File: src/rtl/trojan_monitor.sv
// trojan_monitor: passive checker for a ready/valid buffer.
// It keeps a shadow copy of every accepted ingress word and compares it
// against the word leaving the buffer. Underflow, overflow and data corruption
// raise a sticky alarm, and the first fault cause is recorded.
// Optional feature: define TROJAN_MON_TIMEOUT_EN to add a stall watchdog
// (timeout fault, code 11). Without the macro the watchdog is not built.
module trojan_monitor #(
    parameter int DW      = 16,
    parameter int DEPTH   = 4,
    parameter int TIMEOUT = 32
) (
    input  logic          clk,
    input  logic          rst,
    input  logic          valid_i,
    input  logic          ready_o,
    input  logic [DW-1:0] din_i,
    input  logic          valid_o,
    input  logic          ready_i,
    input  logic [DW-1:0] dout_o,
    input  logic          clear_i,
    output logic          mismatch_p,
    output logic          alarm,
    output logic [1:0]    err_code,
    output logic [15:0]   beat_cnt,
    output logic [7:0]    fault_cnt
);

    localparam int AW = (DEPTH > 1) ? $clog2(DEPTH) : 1;
    localparam int CW = AW + 1;

    typedef enum logic [1:0] {
        IDLE  = 2'b00,
        TRACK = 2'b01,
        ALARM = 2'b10
    } state_t;

    // Out-of-range parameters leave this marker block in the elaborated design.
    if (DEPTH < 2 || TIMEOUT < 2) begin : g_param_range_violation
    end

    state_t          r_state;
    state_t          w_state_next;
    logic [DW-1:0]   r_mem [DEPTH];
    logic [AW-1:0]   r_wr_ptr;
    logic [AW-1:0]   r_rd_ptr;
    logic [CW-1:0]   r_count;
    logic            r_mismatch_p;
    logic [1:0]      r_err_code;
    logic [15:0]     r_beat_cnt;
    logic [7:0]      r_fault_cnt;

    logic            w_in_beat;
    logic            w_eg_beat;
    logic            w_empty;
    logic            w_full;
    logic            w_underflow;
    logic            w_overflow;
    logic            w_push;
    logic            w_pop;
    logic            w_mismatch;
    logic            w_beat_fault;
    logic            w_timeout;
    logic            w_fault;
    logic [1:0]      w_code;
    logic [CW-1:0]   w_count_next;

    assign w_in_beat    = valid_i & ready_o;
    assign w_eg_beat    = valid_o & ready_i;
    assign w_empty      = (r_count == '0);
    assign w_full       = (r_count == CW'(DEPTH));
    // Egress on an empty shadow is an underflow even if a word arrives now.
    assign w_underflow  = w_eg_beat & w_empty;
    // A full shadow can still accept a word when the head leaves this cycle.
    assign w_overflow   = w_in_beat & w_full & ~w_eg_beat;
    assign w_pop        = w_eg_beat & ~w_empty;
    assign w_push       = w_in_beat & ~w_overflow;
    // A corrupted head is still consumed so tracking stays aligned.
    assign w_mismatch   = w_pop & (dout_o != r_mem[r_rd_ptr]);
    assign w_beat_fault = w_underflow | w_overflow | w_mismatch;
    assign w_fault      = w_beat_fault | w_timeout;
    assign w_code       = w_mismatch ? 2'b01 : (w_beat_fault ? 2'b10 : 2'b11);
    assign w_count_next = r_count + CW'(w_push) - CW'(w_pop);

`ifdef TROJAN_MON_TIMEOUT_EN
    localparam int WW = $clog2(TIMEOUT + 1);

    logic [WW-1:0] r_wdog;
    logic [WW-1:0] w_wdog_inc;
    logic          w_wdog_run;

    // Counts stalled cycles: words outstanding, consumer ready, nothing leaving.
    assign w_wdog_run = (r_state == TRACK) & ready_i & ~w_eg_beat;
    assign w_wdog_inc = r_wdog + WW'(1);
    assign w_timeout  = w_wdog_run & (w_wdog_inc == WW'(TIMEOUT));

    // Watchdog counter: reloads on timeout, zeroes on egress or outside TRACK.
    always_ff @(posedge clk or negedge rst) begin
        if (!rst) begin
            r_wdog <= '0;
        end else if (clear_i) begin
            r_wdog <= '0;
        end else if (w_wdog_run) begin
            r_wdog <= w_timeout ? '0 : w_wdog_inc;
        end else begin
            r_wdog <= '0;
        end
    end
`else
    assign w_timeout = 1'b0;
`endif

    // Shadow storage: written on accepted ingress, no reset needed on data.
    always_ff @(posedge clk) begin
        if (w_push && !clear_i) begin
            r_mem[r_wr_ptr] <= din_i;
        end
    end

    // FSM state register.
    always_ff @(posedge clk or negedge rst) begin
        if (!rst) begin
            r_state <= IDLE;
        end else begin
            r_state <= w_state_next;
        end
    end

    // FSM next state and alarm output; clear beats any fault in the same cycle.
    always_comb begin
        w_state_next = r_state;
        alarm        = (r_state == ALARM);
        if (clear_i) begin
            w_state_next = IDLE;
        end else if (w_fault) begin
            w_state_next = ALARM;
        end else begin
            case (r_state)
                IDLE:    if (w_count_next != '0) w_state_next = TRACK;
                TRACK:   if (w_count_next == '0) w_state_next = IDLE;
                ALARM:   w_state_next = ALARM;
                default: w_state_next = IDLE;
            endcase
        end
    end

    // Queue pointers, fault reporting and saturating counters.
    always_ff @(posedge clk or negedge rst) begin
        if (!rst) begin
            r_wr_ptr     <= '0;
            r_rd_ptr     <= '0;
            r_count      <= '0;
            r_mismatch_p <= 1'b0;
            r_err_code   <= 2'b00;
            r_beat_cnt   <= '0;
            r_fault_cnt  <= '0;
        end else if (clear_i) begin
            // Counters are kept across a clear; only tracking state resets.
            r_wr_ptr     <= '0;
            r_rd_ptr     <= '0;
            r_count      <= '0;
            r_mismatch_p <= 1'b0;
            r_err_code   <= 2'b00;
        end else begin
            if (w_push) r_wr_ptr <= r_wr_ptr + AW'(1);
            if (w_pop)  r_rd_ptr <= r_rd_ptr + AW'(1);
            r_count      <= w_count_next;
            r_mismatch_p <= w_fault;
            if (w_fault && r_err_code == 2'b00) begin
                r_err_code <= w_code;
            end
            if (w_eg_beat && r_beat_cnt != 16'hFFFF) begin
                r_beat_cnt <= r_beat_cnt + 16'd1;
            end
            if (w_fault && r_fault_cnt != 8'hFF) begin
                r_fault_cnt <= r_fault_cnt + 8'd1;
            end
        end
    end

    assign mismatch_p = r_mismatch_p;
    assign err_code   = r_err_code;
    assign beat_cnt   = r_beat_cnt;
    assign fault_cnt  = r_fault_cnt;

endmodule

File: config.mk
export PLATFORM = ihp-sg13g2
export DESIGN_NAME = trojan_monitor
export DESIGN_NICKNAME = d
export VERILOG_FILES = /design/src/rtl/trojan_monitor.sv
export SDC_FILE = /design/constraint.sdc
export NUM_CORES = 1
export LEC_CHECK = 0
export BUFFER_PORTS_ARGS = -buffer_cell sg13g2_buf_2
export CAP_MARGIN = 20
export CORE_UTILIZATION = 25
export CTS_BUF_LIST = sg13g2_buf_2 sg13g2_buf_4 sg13g2_buf_8
export DETAILED_ROUTE_END_ITERATION = 8
export PLACE_DENSITY_LB_ADDON = 0.1
export SYNTH_ARGS = -nofsm -noshare
export SYNTH_HDL_FRONTEND = slang
export SYNTH_SLANG_ARGS = --single-unit
export TNS_END_PERCENT = 50
File: constraint.sdc
create_clock -name clk -period 1.4 [get_ports clk]
set_input_delay 0.07 -clock clk [delete_from_list [all_inputs] [get_ports clk]]
set_output_delay 0.07 -clock clk [all_outputs]
set_load 0.05 [all_outputs]
==> results.md, run 1 <==
- Combinational family with the most area after synthesis: multiplexers
- Compound-Gate Fraction of Synth Area: 2.378%
- Max-fanout violation count: 1
- Hold Crit Endpoint: r_wr_ptr[0]$_DFFE_PN0P_
- Combinational power share: 16.6%
- Die ar.: 49440 µm²
- Final instance count without filler cells: 573
- Hold WC Path Type: in -> reg
- Die Y: 222.3 µm
- Tap cell count: 0
- Slowest stage cell, crit path: mux4_1
- Grt Metal2 use: 10.45%
- Post-synth cell types: 30
- Yosys warns: 1
- Area delta synth->final: 21.01%
- Inserted Clock Buffers: 17
- Final Cycle Share: 114.2%
- Row count: 49
- Setup slack after layout: -0.1989 ns
- TritonRoute pass-1 iters: 4
- Sequential share of power: 61.5%
- Sw Share: 21.03%
- Pin count of the biggest net entering global routing: 17
- Global Route Metal4 Usage: 0%
- Number of DRC markers in iteration 0: 63
- Most frequent CP cell: buf_8
- Worst hold stages: 2
- # placed instances: 540
- Via count of the first global-routing pass: 3555
- Routed WL per cell: 29.22 µm
- Reg2Reg Setup Slack: -0.20 ns
- Multi-input gate area: 3522 µm²
- H-tree depth: 4
- Leak Pwr: 1.547 µW
- Worst path max stage delay: 0.23 ns
- Maximum VDD drop: 5.167 mV
- Final wirelength: 16750 µm
- Pins Over Slew Limit: 0
- Crit-path cells: buf_2 > buf_8 > mux4_1 > xnor2_1 > nand4_1 > buf_4 > nor4_2 > buf_8 > o21ai_1 > xor2_1
- Max Clk Rate: 625.4 MHz
- Metal3 Usage GRT: 8.336%
- Placed Area: 10100 µm²
- Max-slew headroom: 86.31%
- GP Congestion: 0.4896
- Clock share of power: 21.9%
- Mapped Avg Cell Area: 23.15 µm²
- Worst-Skew Late Latency: 0.23 ns
- Die span in x: 222.3 µm
- CP Max Fanout: 7
- Final Cell Area: 10620 µm²
- Kind of critical path: reg -> reg
- Fin. Hold Viols: 0
- Data arrival time of the critical path: 1.71 ns
- Busiest grt layer: Metal2
- Maxcap violations: 0
- Root buffer cell: buf_8
- Initial Utilization: 25.37%
- RSZ-0062 raised after global routing: true
- Final setup viols: 12
- Antenna violations before repair: 0
- Antenna Nets Post-Route: 0
- PD cells: 721.6 nW/µm²
- Reg-to-Reg Start: r_rd_ptr[0]$_DFFE_PN0P_
- Register area share after synthesis: 55.83%
- GRT overflow: 0
- Startpoint types: flip-flop
- CP top delay family: buffers and inverters
- Simple-gate share of the synthesized area: 10.59%
- Area share of xor/xnor cells in the synthesized design: 6.617%
- P_sw: 1611 µW
- Worst Hold Launch: clear_i
- Crit path buffers/inverters: 4
- Reg-to-Reg End: fault_cnt[1]$_DFFE_PN0P_
- Vias: 3191
- WP data required: 1.51 ns
- Run status: finished with violations
- Post-Synthesis Cells: 379
- # clock sinks: 100
- Worst setup EP type: flip-flop
- Global Route Usage Sum: 4.654%
- Max clock buf depth: 2
- DR DRC count: 0
- Reg clk slew, reported paths: 0.04 ns
- Io pins: 67
- CTS tree: done
- Global-route wire length before repair: 25290 µm
- Failing checks: fanout limit, setup timing
- I/O Buffers: 66
- Tot Pwr: 7662 µW
- Hold buffers post-CTS: 0
- Core Box Area: 34580 µm²
- FF+latch count, synth: 100
- ANT cells: 0
- Min Tclk post-route: 1.599 ns
- Post-synthesis mux area share: 20.39%
- Share of layout cells above drive strength 1: 19.37%
- Filler Cells Inserted: 2288
- Vias/cell: 5.569
- Synthesized cell area: 8774 µm²
- HPWL Detailed: 12600 µm
- Skew final: 0.003201 ns
- Worst Tran Pin Value: 0.3432 ns
- Cell Int Power: 6049 µW
- Fin nets: 602
- Register Area: 4901 µm²
- Reg2Reg Depth: 10
==> through the flow <==
step                utilization [%]  TNS [ns]  setup WS [ns]  hold slack [ns]
finish                        30.70    -2.012        -0.1989          0.03359
global route                  30.70    -3.596        -0.3459          0.02018
CTS                           30.65    -2.777        -0.2728          0.02279
detailed placement            29.19    -2.708        -0.2567           0.2867
global placement              29.19    -2.671        -0.2402           0.2860
floorplan                         -   -0.2027       -0.04406           0.1670
==> worst max path at each step <==
| stage | cells past startpoint | startpoint | endpoint | slack [ns] |
|---|---|---|---|---|
| global route | 9 | r_rd_ptr[0]$_DFFE_PN0P_ | fault_cnt[1]$_DFFE_PN0P_ | -0.35 |
| global placement | 9 | r_rd_ptr[0]$_DFFE_PN0P_ | fault_cnt[1]$_DFFE_PN0P_ | -0.24 |
| finish | 10 | r_rd_ptr[0]$_DFFE_PN0P_ | fault_cnt[1]$_DFFE_PN0P_ | -0.20 |
| floorplan | 8 | r_rd_ptr[0]$_DFFE_PN0P_ | fault_cnt[1]$_DFFE_PN0P_ | -0.04 |
| detailed placement | 9 | r_rd_ptr[0]$_DFFE_PN0P_ | fault_cnt[1]$_DFFE_PN0P_ | -0.26 |
| CTS | 9 | r_rd_ptr[0]$_DFFE_PN0P_ | fault_cnt[1]$_DFFE_PN0P_ | -0.27 |
==> layout make-up <==
cell class | count | share of cell area (%)
clock buffers | 17 | 3.776
multi-input cells | 242 | 33.17
inverters | 12 | 0.6152
flip-flops and latches | 100 | 46.15
tie cells | 64 | 4.375
clock inverters | 12 | 0.6152
repair buffers | 126 | 11.30
==> power groups by stage <==
stage,Sequential [µW],Combinational (µW),Clock (µW)
finish,4720,1270,1680
global route,4760,1380,1840
CTS,4720,1290,1740
detailed placement,4760,1270,0
global placement,4770,1260,0
floorplan,4970,637,0
==> layer usage <==
metal	share of wire [%]	up-vias	wire, µm
Metal4	0.96	0	161
Metal2	51	1408	8487
Metal5	0	-	0
Metal1	-	1752	-
Metal3	48	31	8096
==> synth_stat cells (all sizes together) <==
master / n / share of area (%)
a221oi: 1 / 0.17
xor2: 8 / 1.3
nand3: 17 / 1.8
and3: 2 / 0.29
o21ai: 10 / 1.0
or2: 4 / 0.41
or4: 3 / 0.54
nand2: 15 / 1.2
inv: 12 / 0.74
tiehi: 1 / 0.083
and2: 5 / 0.52
mux2: 65 / 13
xnor2: 32 / 5.3
a21oi: 10 / 1.0
and4: 5 / 0.83
a21o: 1 / 0.14
dfrbpq: 100 / 56
or3: 1 / 0.14
nor4: 5 / 0.74
nand2b: 4 / 0.41
nand4: 9 / 1.1
nor3: 9 / 0.93
mux4: 16 / 6.9
nor2: 20 / 1.7
buf: 24 / 3.4
==> what timing repair did <==
item	4_1_cts	5_1_grt
setup buffers	4	0
pin swaps	5	13
gates resized for setup	1	4
setup endpoints to repair	12	14
==> registers in the layout, indices dropped and copies added (netlist names) <==
register / flops
r_wr_ptr: 2
beat_cnt: 16
r_state: 2
r_mem: 64
fault_cnt: 8
err_code: 2
r_rd_ptr: 2
r_count: 3
mismatch_p: 1
==> kinds of logic after synthesis <==
logic type,Yosys count
xor+xnor,40
flops,100
other cells,1
simple gates,99
mux,81
buf+inv,36
compound gates,22
==> cell usage in the layout, fill, tap and decap left out, types with 5 or more instances in the layout <==
cell      netlist  layout
a21oi_1        10       8
and2_1          5       5
and4_1          5       5
buf_1          13      39
buf_2           7      72
buf_4           0      10
buf_8           2      22
dfrbpq_1      100      99
inv_1          12      24
mux2_1         65      65
mux4_1         16      16
nand2_1        15      15
nand3_1        17      17
nand4_1         9       9
nor2_1         20      19
nor3_1          9       9
o21ai_1        10      10
tiehi           1      64
xnor2_1        32      32
xor2_1          8       8
No activity file was read; power rests on OpenSTA's default activity.
==> inputs of run 2 (changes only) <==
--- a/config.mk
+++ b/config.mk
@@ -5,11 +5,11 @@
 export SDC_FILE = /design/constraint.sdc
 export NUM_CORES = 1
 export LEC_CHECK = 0
-export BUFFER_PORTS_ARGS = -buffer_cell sg13g2_buf_2
 export CAP_MARGIN = 20
 export CORE_UTILIZATION = 25
 export CTS_BUF_LIST = sg13g2_buf_2 sg13g2_buf_4 sg13g2_buf_8
 export DETAILED_ROUTE_END_ITERATION = 8
+export DONT_BUFFER_PORTS = 1
 export PLACE_DENSITY_LB_ADDON = 0.1
 export SYNTH_ARGS = -nofsm -noshare
 export SYNTH_HDL_FRONTEND = slang
==> run 2 against run 1 <==
The flow still finishes with violations (fanout limit, setup timing). Highest routed layer is now Metal5. Sequential share of layout area grew 0.41 points. Critical path depth unchanged. Global-route usage hardly changed. Cell count is 5.6% lower. Register-to-register slack gained 0.03 ns.
==> results.md, run 2 (synthesis results as in run 1) <==
- PD cells: 720.5 nW/µm² (was 721.6 nW/µm²)
- Share of layout cells above drive strength 1: 8.872% (was 19.37%)
- Antenna Nets Post-Route: 0 (unchanged)
- Reg-to-Reg Start: r_rd_ptr[0]$_DFFE_PN0P_ (unchanged)
- Largest register FFs: 64 (unchanged)
- Max clock buf depth: 2 (unchanged)
- Global Route Metal4 Usage: 0% (unchanged)
- Reg2Reg Setup Slack: -0.17 ns (was -0.20 ns)
- Worst Tran Pin Value: 0.3602 ns (was 0.3432 ns)
- Initial Utilization: 25.37% (unchanged)
- Metal4 wire length: 74 µm (was 161 µm)
- Final Cell Area: 10530 µm² (was 10620 µm²)
- I/O Buffers: 0 (was 66)
- Global Route Usage Sum: 4.668% (was 4.654%)
- Sw Share: 20.81% (was 21.03%)
- Final setup viols: 12 (unchanged)
- Area delta synth->final: 20.00% (was 21.01%)
- Combinational power share: 15.6% (was 16.6%)
- Run status: finished with violations (unchanged)
- Skew final: 0.003871 ns (was 0.003201 ns)
- Final wirelength: 17040 µm (was 16750 µm)
- Biggest register: r_mem (unchanged)
- Fin nets: 570 (was 602)
- Clock share of power: 22.1% (was 21.9%)
- Commonest cells after routing, fill and taps aside: dfrbpq_1 (98), mux2_1 (65), tiehi (64), buf_1 (54), xnor2_1 (32) (was dfrbpq_1 (99), buf_2 (72), mux2_1 (65), tiehi (64), buf_1 (39))
- Cell Int Power: 6006 µW (was 6049 µW)
- HPWL Detailed: 12400 µm (was 12600 µm)
- TritonRoute pass-1 iters: 4 (unchanged)
- Pins Over Slew Limit: 0 (unchanged)
- Reg-to-Reg End: fault_cnt[1]$_DFFE_PN0P_ (unchanged)
- DR DRC count: 0 (unchanged)
- Hold WC Path Type: in -> reg (unchanged)
- Pin count of the biggest net entering global routing: 37 (was 17)
- Max-slew headroom: 85.63% (was 86.31%)
- Via count of the first global-routing pass: 3407 (was 3555)
- Data arrival time of the critical path: 1.68 ns (was 1.71 ns)
- Setup slack after layout: -0.1701 ns (was -0.1989 ns)
- H-tree depth: 4 (unchanged)
- # clock sinks: 100 (unchanged)
- Grt Metal2 use: 10.58% (was 10.45%)
- Final Cycle Share: 112.2% (was 114.2%)
- Vias/cell: 5.728 (was 5.569)
- Inserted Clock Buffers: 17 (unchanged)
- Number of DRC markers in iteration 0: 65 (was 63)
- Vias: 3099 (was 3191)
- GRT overflow: 0 (unchanged)
- Maximum VDD drop: 12.54 mV (was 5.167 mV)
- Metal3 Wirelength: 8218 µm (was 8096 µm)
- WP data required: 1.51 ns (about the same)
- Busiest grt layer: Metal2 (unchanged)
- Leak Pwr: 1.563 µW (was 1.547 µW)
- Core Box Area: 34580 µm² (unchanged)
- Setup TNS: -1.650 ns (was -2.012 ns)
- ANT cells: 0 (unchanged)
- Max Clk Rate: 636.9 MHz (was 625.4 MHz)
- Die span in x: 222.3 µm (unchanged)
- Die Y: 222.3 µm (unchanged)
- Max-fanout violation count: 1 (unchanged)
- Failing checks: fanout limit, setup timing (unchanged)
- Worst-Skew Late Latency: 0.23 ns (about the same)
- Kind of critical path: reg -> reg (unchanged)
- CTS tree: done (unchanged)
- Startpoint types: flip-flop (unchanged)
- Io pins: 67 (unchanged)
- Min Tclk post-route: 1.570 ns (was 1.599 ns)
- Routed WL per cell: 31.49 µm (was 29.22 µm)
- Tap cell count: 0 (unchanged)
- Filler Cells Inserted: 2245 (was 2288)
- Worst Hold Launch: clear_i (unchanged)
- Antenna violations before repair: 0 (unchanged)
- Reg clk slew, reported paths: 0.03 ns (was 0.04 ns)
- GP Congestion: 0.4854 (was 0.4896)
- Worst setup EP type: flip-flop (unchanged)
- Row count: 49 (unchanged)
- Root buffer cell: buf_8 (unchanged)
- Reg2Reg Depth: 10 (unchanged)
- Worst hold stages: 3 (was 2)
- RSZ-0062 raised after global routing: true (unchanged)
- Fin. Hold Viols: 0 (unchanged)
- P_sw: 1579 µW (was 1611 µW)
- Hold Crit Endpoint: beat_cnt[13]$_DFFE_PN0P_ (was r_wr_ptr[0]$_DFFE_PN0P_)
- Metal3 Usage GRT: 8.280% (was 8.336%)
- Global-route wire length before repair: 25180 µm (was 25290 µm)
- CP Max Fanout: 8 (was 7)
- Most common cell after layout, fill and taps aside: dfrbpq_1 (unchanged)
- Maxcap violations: 0 (unchanged)
- Placed Area: 9585 µm² (was 10100 µm²)
- Die ar.: 49440 µm² (unchanged)
- Metal2 wire length: 8738 µm (was 8487 µm)
- Sequential share of power: 62.3% (was 61.5%)
-- run 2: cell types whose count changed in the layout (fill, tap and decap cells not counted), sizes merged --
cell,previous run,this run
dlygate4sd3,0,18
buf,143,93
-- run 2: metal layers --
metal / share of wire [%] / up-vias
Metal5: 0.035 / -
Metal4: 0.43 / 2
Metal3: 48 / 26
Metal1: - / 1694
Metal2: 51 / 1377
-- run 2: through the flow --
stage	cells	power (µW)	worst slack (ns)	hold WS [ns]	utilization [%]
6_report	541	7586	-0.1701	0.02024	30.44
5_1_grt	541	7910	-0.2958	0.01281	30.44
4_1_cts	529	7678	-0.2320	0.007513	30.12
3_5_place_dp	478	5886	-0.2351	0.1356	27.72
3_3_place_gp	478	5877	-0.2354	0.1368	27.72
2_1_floorplan	442	5604	-0.04406	0.1670	-
-- run 2: power by group through the flow --
stage | logic (µW) | clock network [µW] | registers, µW
final | 1190 | 1670 | 4730
after global routing | 1300 | 1840 | 4770
after CTS | 1190 | 1750 | 4740
after detailed placement | 1110 | 0 | 4780
after global placement | 1100 | 0 | 4770
after floorplan | 637 | 0 | 4970
-- run 2: critical path, stage by stage (launching register included) --
cell	delay, ns
dfrbpq_2	0.21
buf_16	0.09
buf_16	0.07
mux4_1	0.22
xnor2_1	0.08
nand4_1	0.16
buf_2	0.12
nor4_2	0.17
buf_8	0.12
o21ai_1	0.08
xor2_1	0.11
-- run 2: what timing repair did --
item / 4_1_cts / 5_1_grt
pin swaps: 2 / 14
setup endpoints to repair: 19 / 40
setup buffers: 5 / 4
endpoints found under the hold margin: 114 / 0
resized for setup: 3 / 6
hold buffers: 18 / 0
-- run 2: area by class of cell --
cell class                 count  area, µm²  share of cell area (%)
sequential                   100       4903                   46.56
multi-input combinational    242       3531                   33.53
timing repair buffer          94       1100                   10.44
tie                           64      464.5                   4.411
clock buffer                  17      401.0                   3.808
clock inverter                12      65.32                  0.6204
inverter                      12      65.32                  0.6204
-- run 2: how the worst max path moves through the flow --
stage / from / endpoint / depth (start not counted)
CTS: r_rd_ptr[0]$_DFFE_PN0P_ / fault_cnt[1]$_DFFE_PN0P_ / 10
floorplan: r_rd_ptr[0]$_DFFE_PN0P_ / fault_cnt[1]$_DFFE_PN0P_ / 8
global route: r_rd_ptr[0]$_DFFE_PN0P_ / fault_cnt[0]$_DFFE_PN0P_ / 10
finish: r_rd_ptr[0]$_DFFE_PN0P_ / fault_cnt[1]$_DFFE_PN0P_ / 10
global placement: r_rd_ptr[0]$_DFFE_PN0P_ / fault_cnt[1]$_DFFE_PN0P_ / 10
detailed placement: r_rd_ptr[0]$_DFFE_PN0P_ / fault_cnt[1]$_DFFE_PN0P_ / 10
==> inputs of run 3 (changes only) <==
--- a/config.mk
+++ b/config.mk
@@ -5,6 +5,7 @@
 export SDC_FILE = /design/constraint.sdc
 export NUM_CORES = 1
 export LEC_CHECK = 0
+export ABC_AREA = 1
 export CAP_MARGIN = 20
 export CORE_UTILIZATION = 25
 export CTS_BUF_LIST = sg13g2_buf_2 sg13g2_buf_4 sg13g2_buf_8
==> run 3 against run 2 <==
Critical endpoint is now fault_cnt[6]$_DFFE_PN0P_. The run still ends with fanout limit, setup timing unresolved. Cell count increased by 51%. Clock power hardly changed. Highest routed layer is now Metal4. Largest power group unchanged. Clock-buffer cell count unchanged.
==> results.md, run 3 <==
- Area share of xor/xnor cells in the synthesized design: 4.860% (was 6.617%)
- Inserted Clock Buffers: 17 (unchanged)
- Placed Area: 10430 µm² (was 9585 µm²)
- Startpoint types: flip-flop (unchanged)
- Post-synth cell types: 26 (was 30)
- Global-route wire length before repair: 29930 µm (was 25180 µm)
- Vias/cell: 5.266 (was 5.728)
- Worst path max stage delay: 0.22 ns (about the same)
- Post-Synthesis Cells: 620 (was 379)
- Post-synthesis mux area share: 0% (was 20.39%)
- Min Tclk post-route: 1.504 ns (was 1.570 ns)
- Worst-Skew Late Latency: 0.24 ns (was 0.23 ns)
- CP Max Fanout: 8 (unchanged)
- Share of layout cells above drive strength 1: 14.77% (was 8.872%)
- Max-slew headroom: 87.48% (was 85.63%)
- Combinational family with the most area after synthesis: simple AND/OR/NAND/NOR gates (was multiplexers)
- Final wirelength: 19560 µm (was 17040 µm)
- CTS tree: done (unchanged)
- Leak Pwr: 1.580 µW (was 1.563 µW)
- Simple-gate share of the synthesized area: 28.51% (was 10.59%)
- Main area contributors after synthesis: dfrbpq_1 (53%), nand2_1 (17%), o21ai_1 (6.9%) (was dfrbpq_1 (56%), mux2_1 (13%), mux4_1 (6.9%))
- Most frequent CP cell: nand2_2 (was buf_16)
- PD cells: 689.3 nW/µm² (was 720.5 nW/µm²)
- Mapped Avg Cell Area: 14.93 µm² (was 23.15 µm²)
- Io pins: 67 (unchanged)
- Worst setup EP type: flip-flop (unchanged)
- Final setup viols: 26 (was 12)
- Metal3 Usage GRT: 9.016% (was 8.280%)
- Pins Over Slew Limit: 0 (unchanged)
- Slowest stage cell, crit path: dfrbpq_2 (was mux4_1)
- Final Cell Area: 11640 µm² (was 10530 µm²)
- Worst Tran Pin Value: 0.3139 ns (was 0.3602 ns)
- Vias: 4313 (was 3099)
- Root buffer cell: buf_8 (unchanged)
- Crit-path cells: buf_8 > buf_16 > nand2_1 > nand3_1 > nand2_2 > xnor2_1 > nor2_1 > nand2_2 > nor2_2 > nand2_2 > nand2_2 > nand2_2 > nand3_1 > buf_8 > nand2_2 > nand2_1 (was buf_16 > buf_16 > mux4_1 > xnor2_1 > nand4_1 > buf_2 > nor4_2 > buf_8 > o21ai_1 > xor2_1)
- Reg-to-Reg Start: r_rd_ptr[0]$_DFFE_PN0P_ (unchanged)
- Via count of the first global-routing pass: 4577 (was 3407)
- TritonRoute pass-1 iters: 4 (unchanged)
- ANT cells: 0 (unchanged)
- Tap cell count: 0 (unchanged)
- Max-fanout violation count: 1 (unchanged)
- Top FF cell, synth: dfrbpq_1 (unchanged)
- Max Clk Rate: 665.0 MHz (was 636.9 MHz)
- Pre-CTS setup slack: -0.3943 ns (was -0.2351 ns)
- Top cell type's share of synthesized area: 52.91% (was 55.83%)
- Synthesized cell area: 9259 µm² (was 8774 µm²)
- WHS: 0.02603 ns (was 0.02024 ns)
- Maximum VDD drop: 22.04 mV (was 12.54 mV)
- Data arrival time of the critical path: 1.62 ns (was 1.68 ns)
- Kind of critical path: reg -> reg (unchanged)
- Fin nets: 848 (was 570)
- WP data required: 1.52 ns (was 1.51 ns)
- Largest register FFs: 64 (unchanged)
- DR DRC count: 0 (unchanged)
- Initial Utilization: 25.51% (was 25.37%)
- Compound-Gate Fraction of Synth Area: 7.839% (was 2.378%)
- Register area share after synthesis: 52.91% (was 55.83%)
- Dominant cell type by area after synthesis: dfrbpq_1 (unchanged)
- Grt Metal2 use: 11.82% (was 10.58%)
- Critical Path Sink: fault_cnt[6]$_DFFE_PN0P_ (was fault_cnt[1]$_DFFE_PN0P_)
- Most common cell in the synthesized netlist: nand2_1 (was dfrbpq_1)
- Critical Path Stages: 16 (was 10)
- RSZ-0062 raised after global routing: true (unchanged)
- H-tree depth: 4 (unchanged)
- Antenna Nets Post-Route: 0 (unchanged)
- Commonest cells post-synth: nand2_1 (214), dfrbpq_1 (100), o21ai_1 (70) (was dfrbpq_1 (100), mux2_1 (65), xnor2_1 (32))
- Pin count of the biggest net entering global routing: 37 (unchanged)
- Filler Cells Inserted: 2465 (was 2245)
- Skew final: 0.004800 ns (was 0.003871 ns)
- FF+latch count, synth: 100 (unchanged)
- Run status: finished with violations (unchanged)
- Setup slack after layout: -0.1037 ns (was -0.1701 ns)
- Reg2Reg Setup Slack: -0.10 ns (was -0.17 ns)
- I/O Buffers: 0 (unchanged)
- Biggest register: r_mem (unchanged)
- Crit path launch: r_rd_ptr[0]$_DFFE_PN0P_ (unchanged)
- Area delta synth->final: 25.73% (was 20.00%)
- Hold WC Path Type: in -> reg (unchanged)
- Most common cell after layout, fill and taps aside: nand2_1 (was dfrbpq_1)
- Reg-to-Reg End: fault_cnt[6]$_DFFE_PN0P_ (was fault_cnt[1]$_DFFE_PN0P_)
- Busiest grt layer: Metal2 (unchanged)
- Commonest cells after routing, fill and taps aside: nand2_1 (177), dfrbpq_1 (96), buf_1 (81), o21ai_1 (70), tiehi (64) (was dfrbpq_1 (98), mux2_1 (65), tiehi (64), buf_1 (54), xnor2_1 (32))
- Antenna violations before repair: 0 (unchanged)
- Reg clk slew, reported paths: 0.04 ns (was 0.03 ns)
- Global Route Metal4 Usage: 0% (unchanged)
- Yosys warns: 1 (unchanged)
- GRT overflow: 0 (unchanged)
- HPWL Detailed: 14750 µm (was 12400 µm)
- Number of DRC markers in iteration 0: 157 (was 65)
- Crit path buffers/inverters: 3 (was 4)
- Core Box Area: 36290 µm² (was 34580 µm²)
- # clock sinks: 100 (unchanged)
- Failing checks: fanout limit, setup timing (unchanged)
- Reg2Reg Depth: 16 (was 10)
- Maxcap violations: 0 (unchanged)
- Routed WL per cell: 23.89 µm (was 31.49 µm)
- Global Route Usage Sum: 5.150% (was 4.668%)
- CP top delay family: simple AND/OR/NAND/NOR gates (was buffers and inverters)
- Die Y: 227.4 µm (was 222.3 µm)
- Fin. Hold Viols: 0 (unchanged)
- GP Congestion: 0.4607 (was 0.4854)
- Die span in x: 227.4 µm (was 222.3 µm)
- Max clock buf depth: 2 (unchanged)
- Final Cycle Share: 107.4% (was 112.2%)
- Die ar.: 51730 µm² (was 49440 µm²)
- Row count: 50 (was 49)
[run 3: changes by cell type after synthesis, sizes merged, moves of 16 or more]
| cell | delta |
|---|---|
| inv | +30 |
| mux4 | -16 |
| o21ai | +60 |
| nand2 | +202 |
| mux2 | -65 |
| nand3 | +34 |
[run 3: worst reg2reg max path, stage delays in order (launching register included)]
cell and delay [ns]:
dfrbpq_2 0.22, buf_8 0.11, buf_16 0.08, nand2_1 0.05, nand3_1 0.06, nand2_2 0.07
xnor2_1 0.10, nor2_1 0.08, nand2_2 0.10, nor2_2 0.07, nand2_2 0.07, nand2_2 0.04
nand2_2 0.08, nand3_1 0.08, buf_8 0.10, nand2_2 0.05, nand2_1 0.04
[run 3: final cells by class]
type,instances,area [µm²],share of cell area (%)
tie cells,64,464.5,3.990
multi-input cells,442,3993,34.30
clock inverters,12,65.32,0.5611
inverters,42,235.9,2.026
flip-flops and latches,100,4906,42.14
repair buffers,142,1575,13.53
clock buffers,17,401.0,3.445
[run 3: worst min path at each step]
stage	start	end	cells after the start
5_1_grt	din_i[13]	r_mem[0][13]$_DFFE_PP_	2
3_5_place_dp	clear_i	err_code[0]$_DFFE_PN0P_	1
2_1_floorplan	rst	beat_cnt[10]$_DFFE_PN0P_	0
3_3_place_gp	clear_i	err_code[1]$_DFFE_PN0P_	1
6_report	din_i[10]	r_mem[3][10]$_DFFE_PP_	2
4_1_cts	din_i[10]	r_mem[3][10]$_DFFE_PP_	2
[run 3: logic make-up (layout without fill, tap and decap cells)]
| group | after synthesis | after routing |
|---|---|---|
| xor gates and xnor gates | 31 | 31 |
| and+or+nand+nor | 331 | 331 |
| buffers and inverters | 77 | 213 |
| other | 1 | 64 |
| DFF | 100 | 100 |
| AOI/OAI and AO/OA | 80 | 80 |
[run 3: per-stage QoR]
stage | cells | power, µW | TNS [ns] | utilization [%]
final | 819 | 8025 | -2.173 | 32.08
after global routing | 819 | 8434 | -6.988 | 32.08
after CTS | 808 | 8040 | -3.067 | 31.47
after detailed placement | 750 | 6187 | -5.507 | 28.73
after global placement | 750 | 6182 | -4.762 | 28.73
after floorplan | 683 | 5751 | -4.539 | -
[run 3: per-layer routing]
metal | vias to the layer above | wire length [µm] | share of wire, %
Metal5 | - | 0 | 0
Metal4 | 0 | 69 | 0.35
Metal3 | 28 | 9277 | 47
Metal2 | 1900 | 10220 | 52
Metal1 | 2385 | - | -
[run 3: power breakdown]
part | switching, µW | internal [µW] | total, µW
combinational | 912 | 672 | 1580
sequential | 208 | 4550 | 4760
clock | 772 | 912 | 1690
[run 3: what timing repair did]
item                                    in CTS  in global routing
pin swaps                                   11                  8
setup buffers                               15                  5
cloned                                       0                  0
hold buffers                                14                  1
gates resized for setup                     29                 34
endpoints found under the setup margin      28                 57
hold endpoints to repair                    77                  1
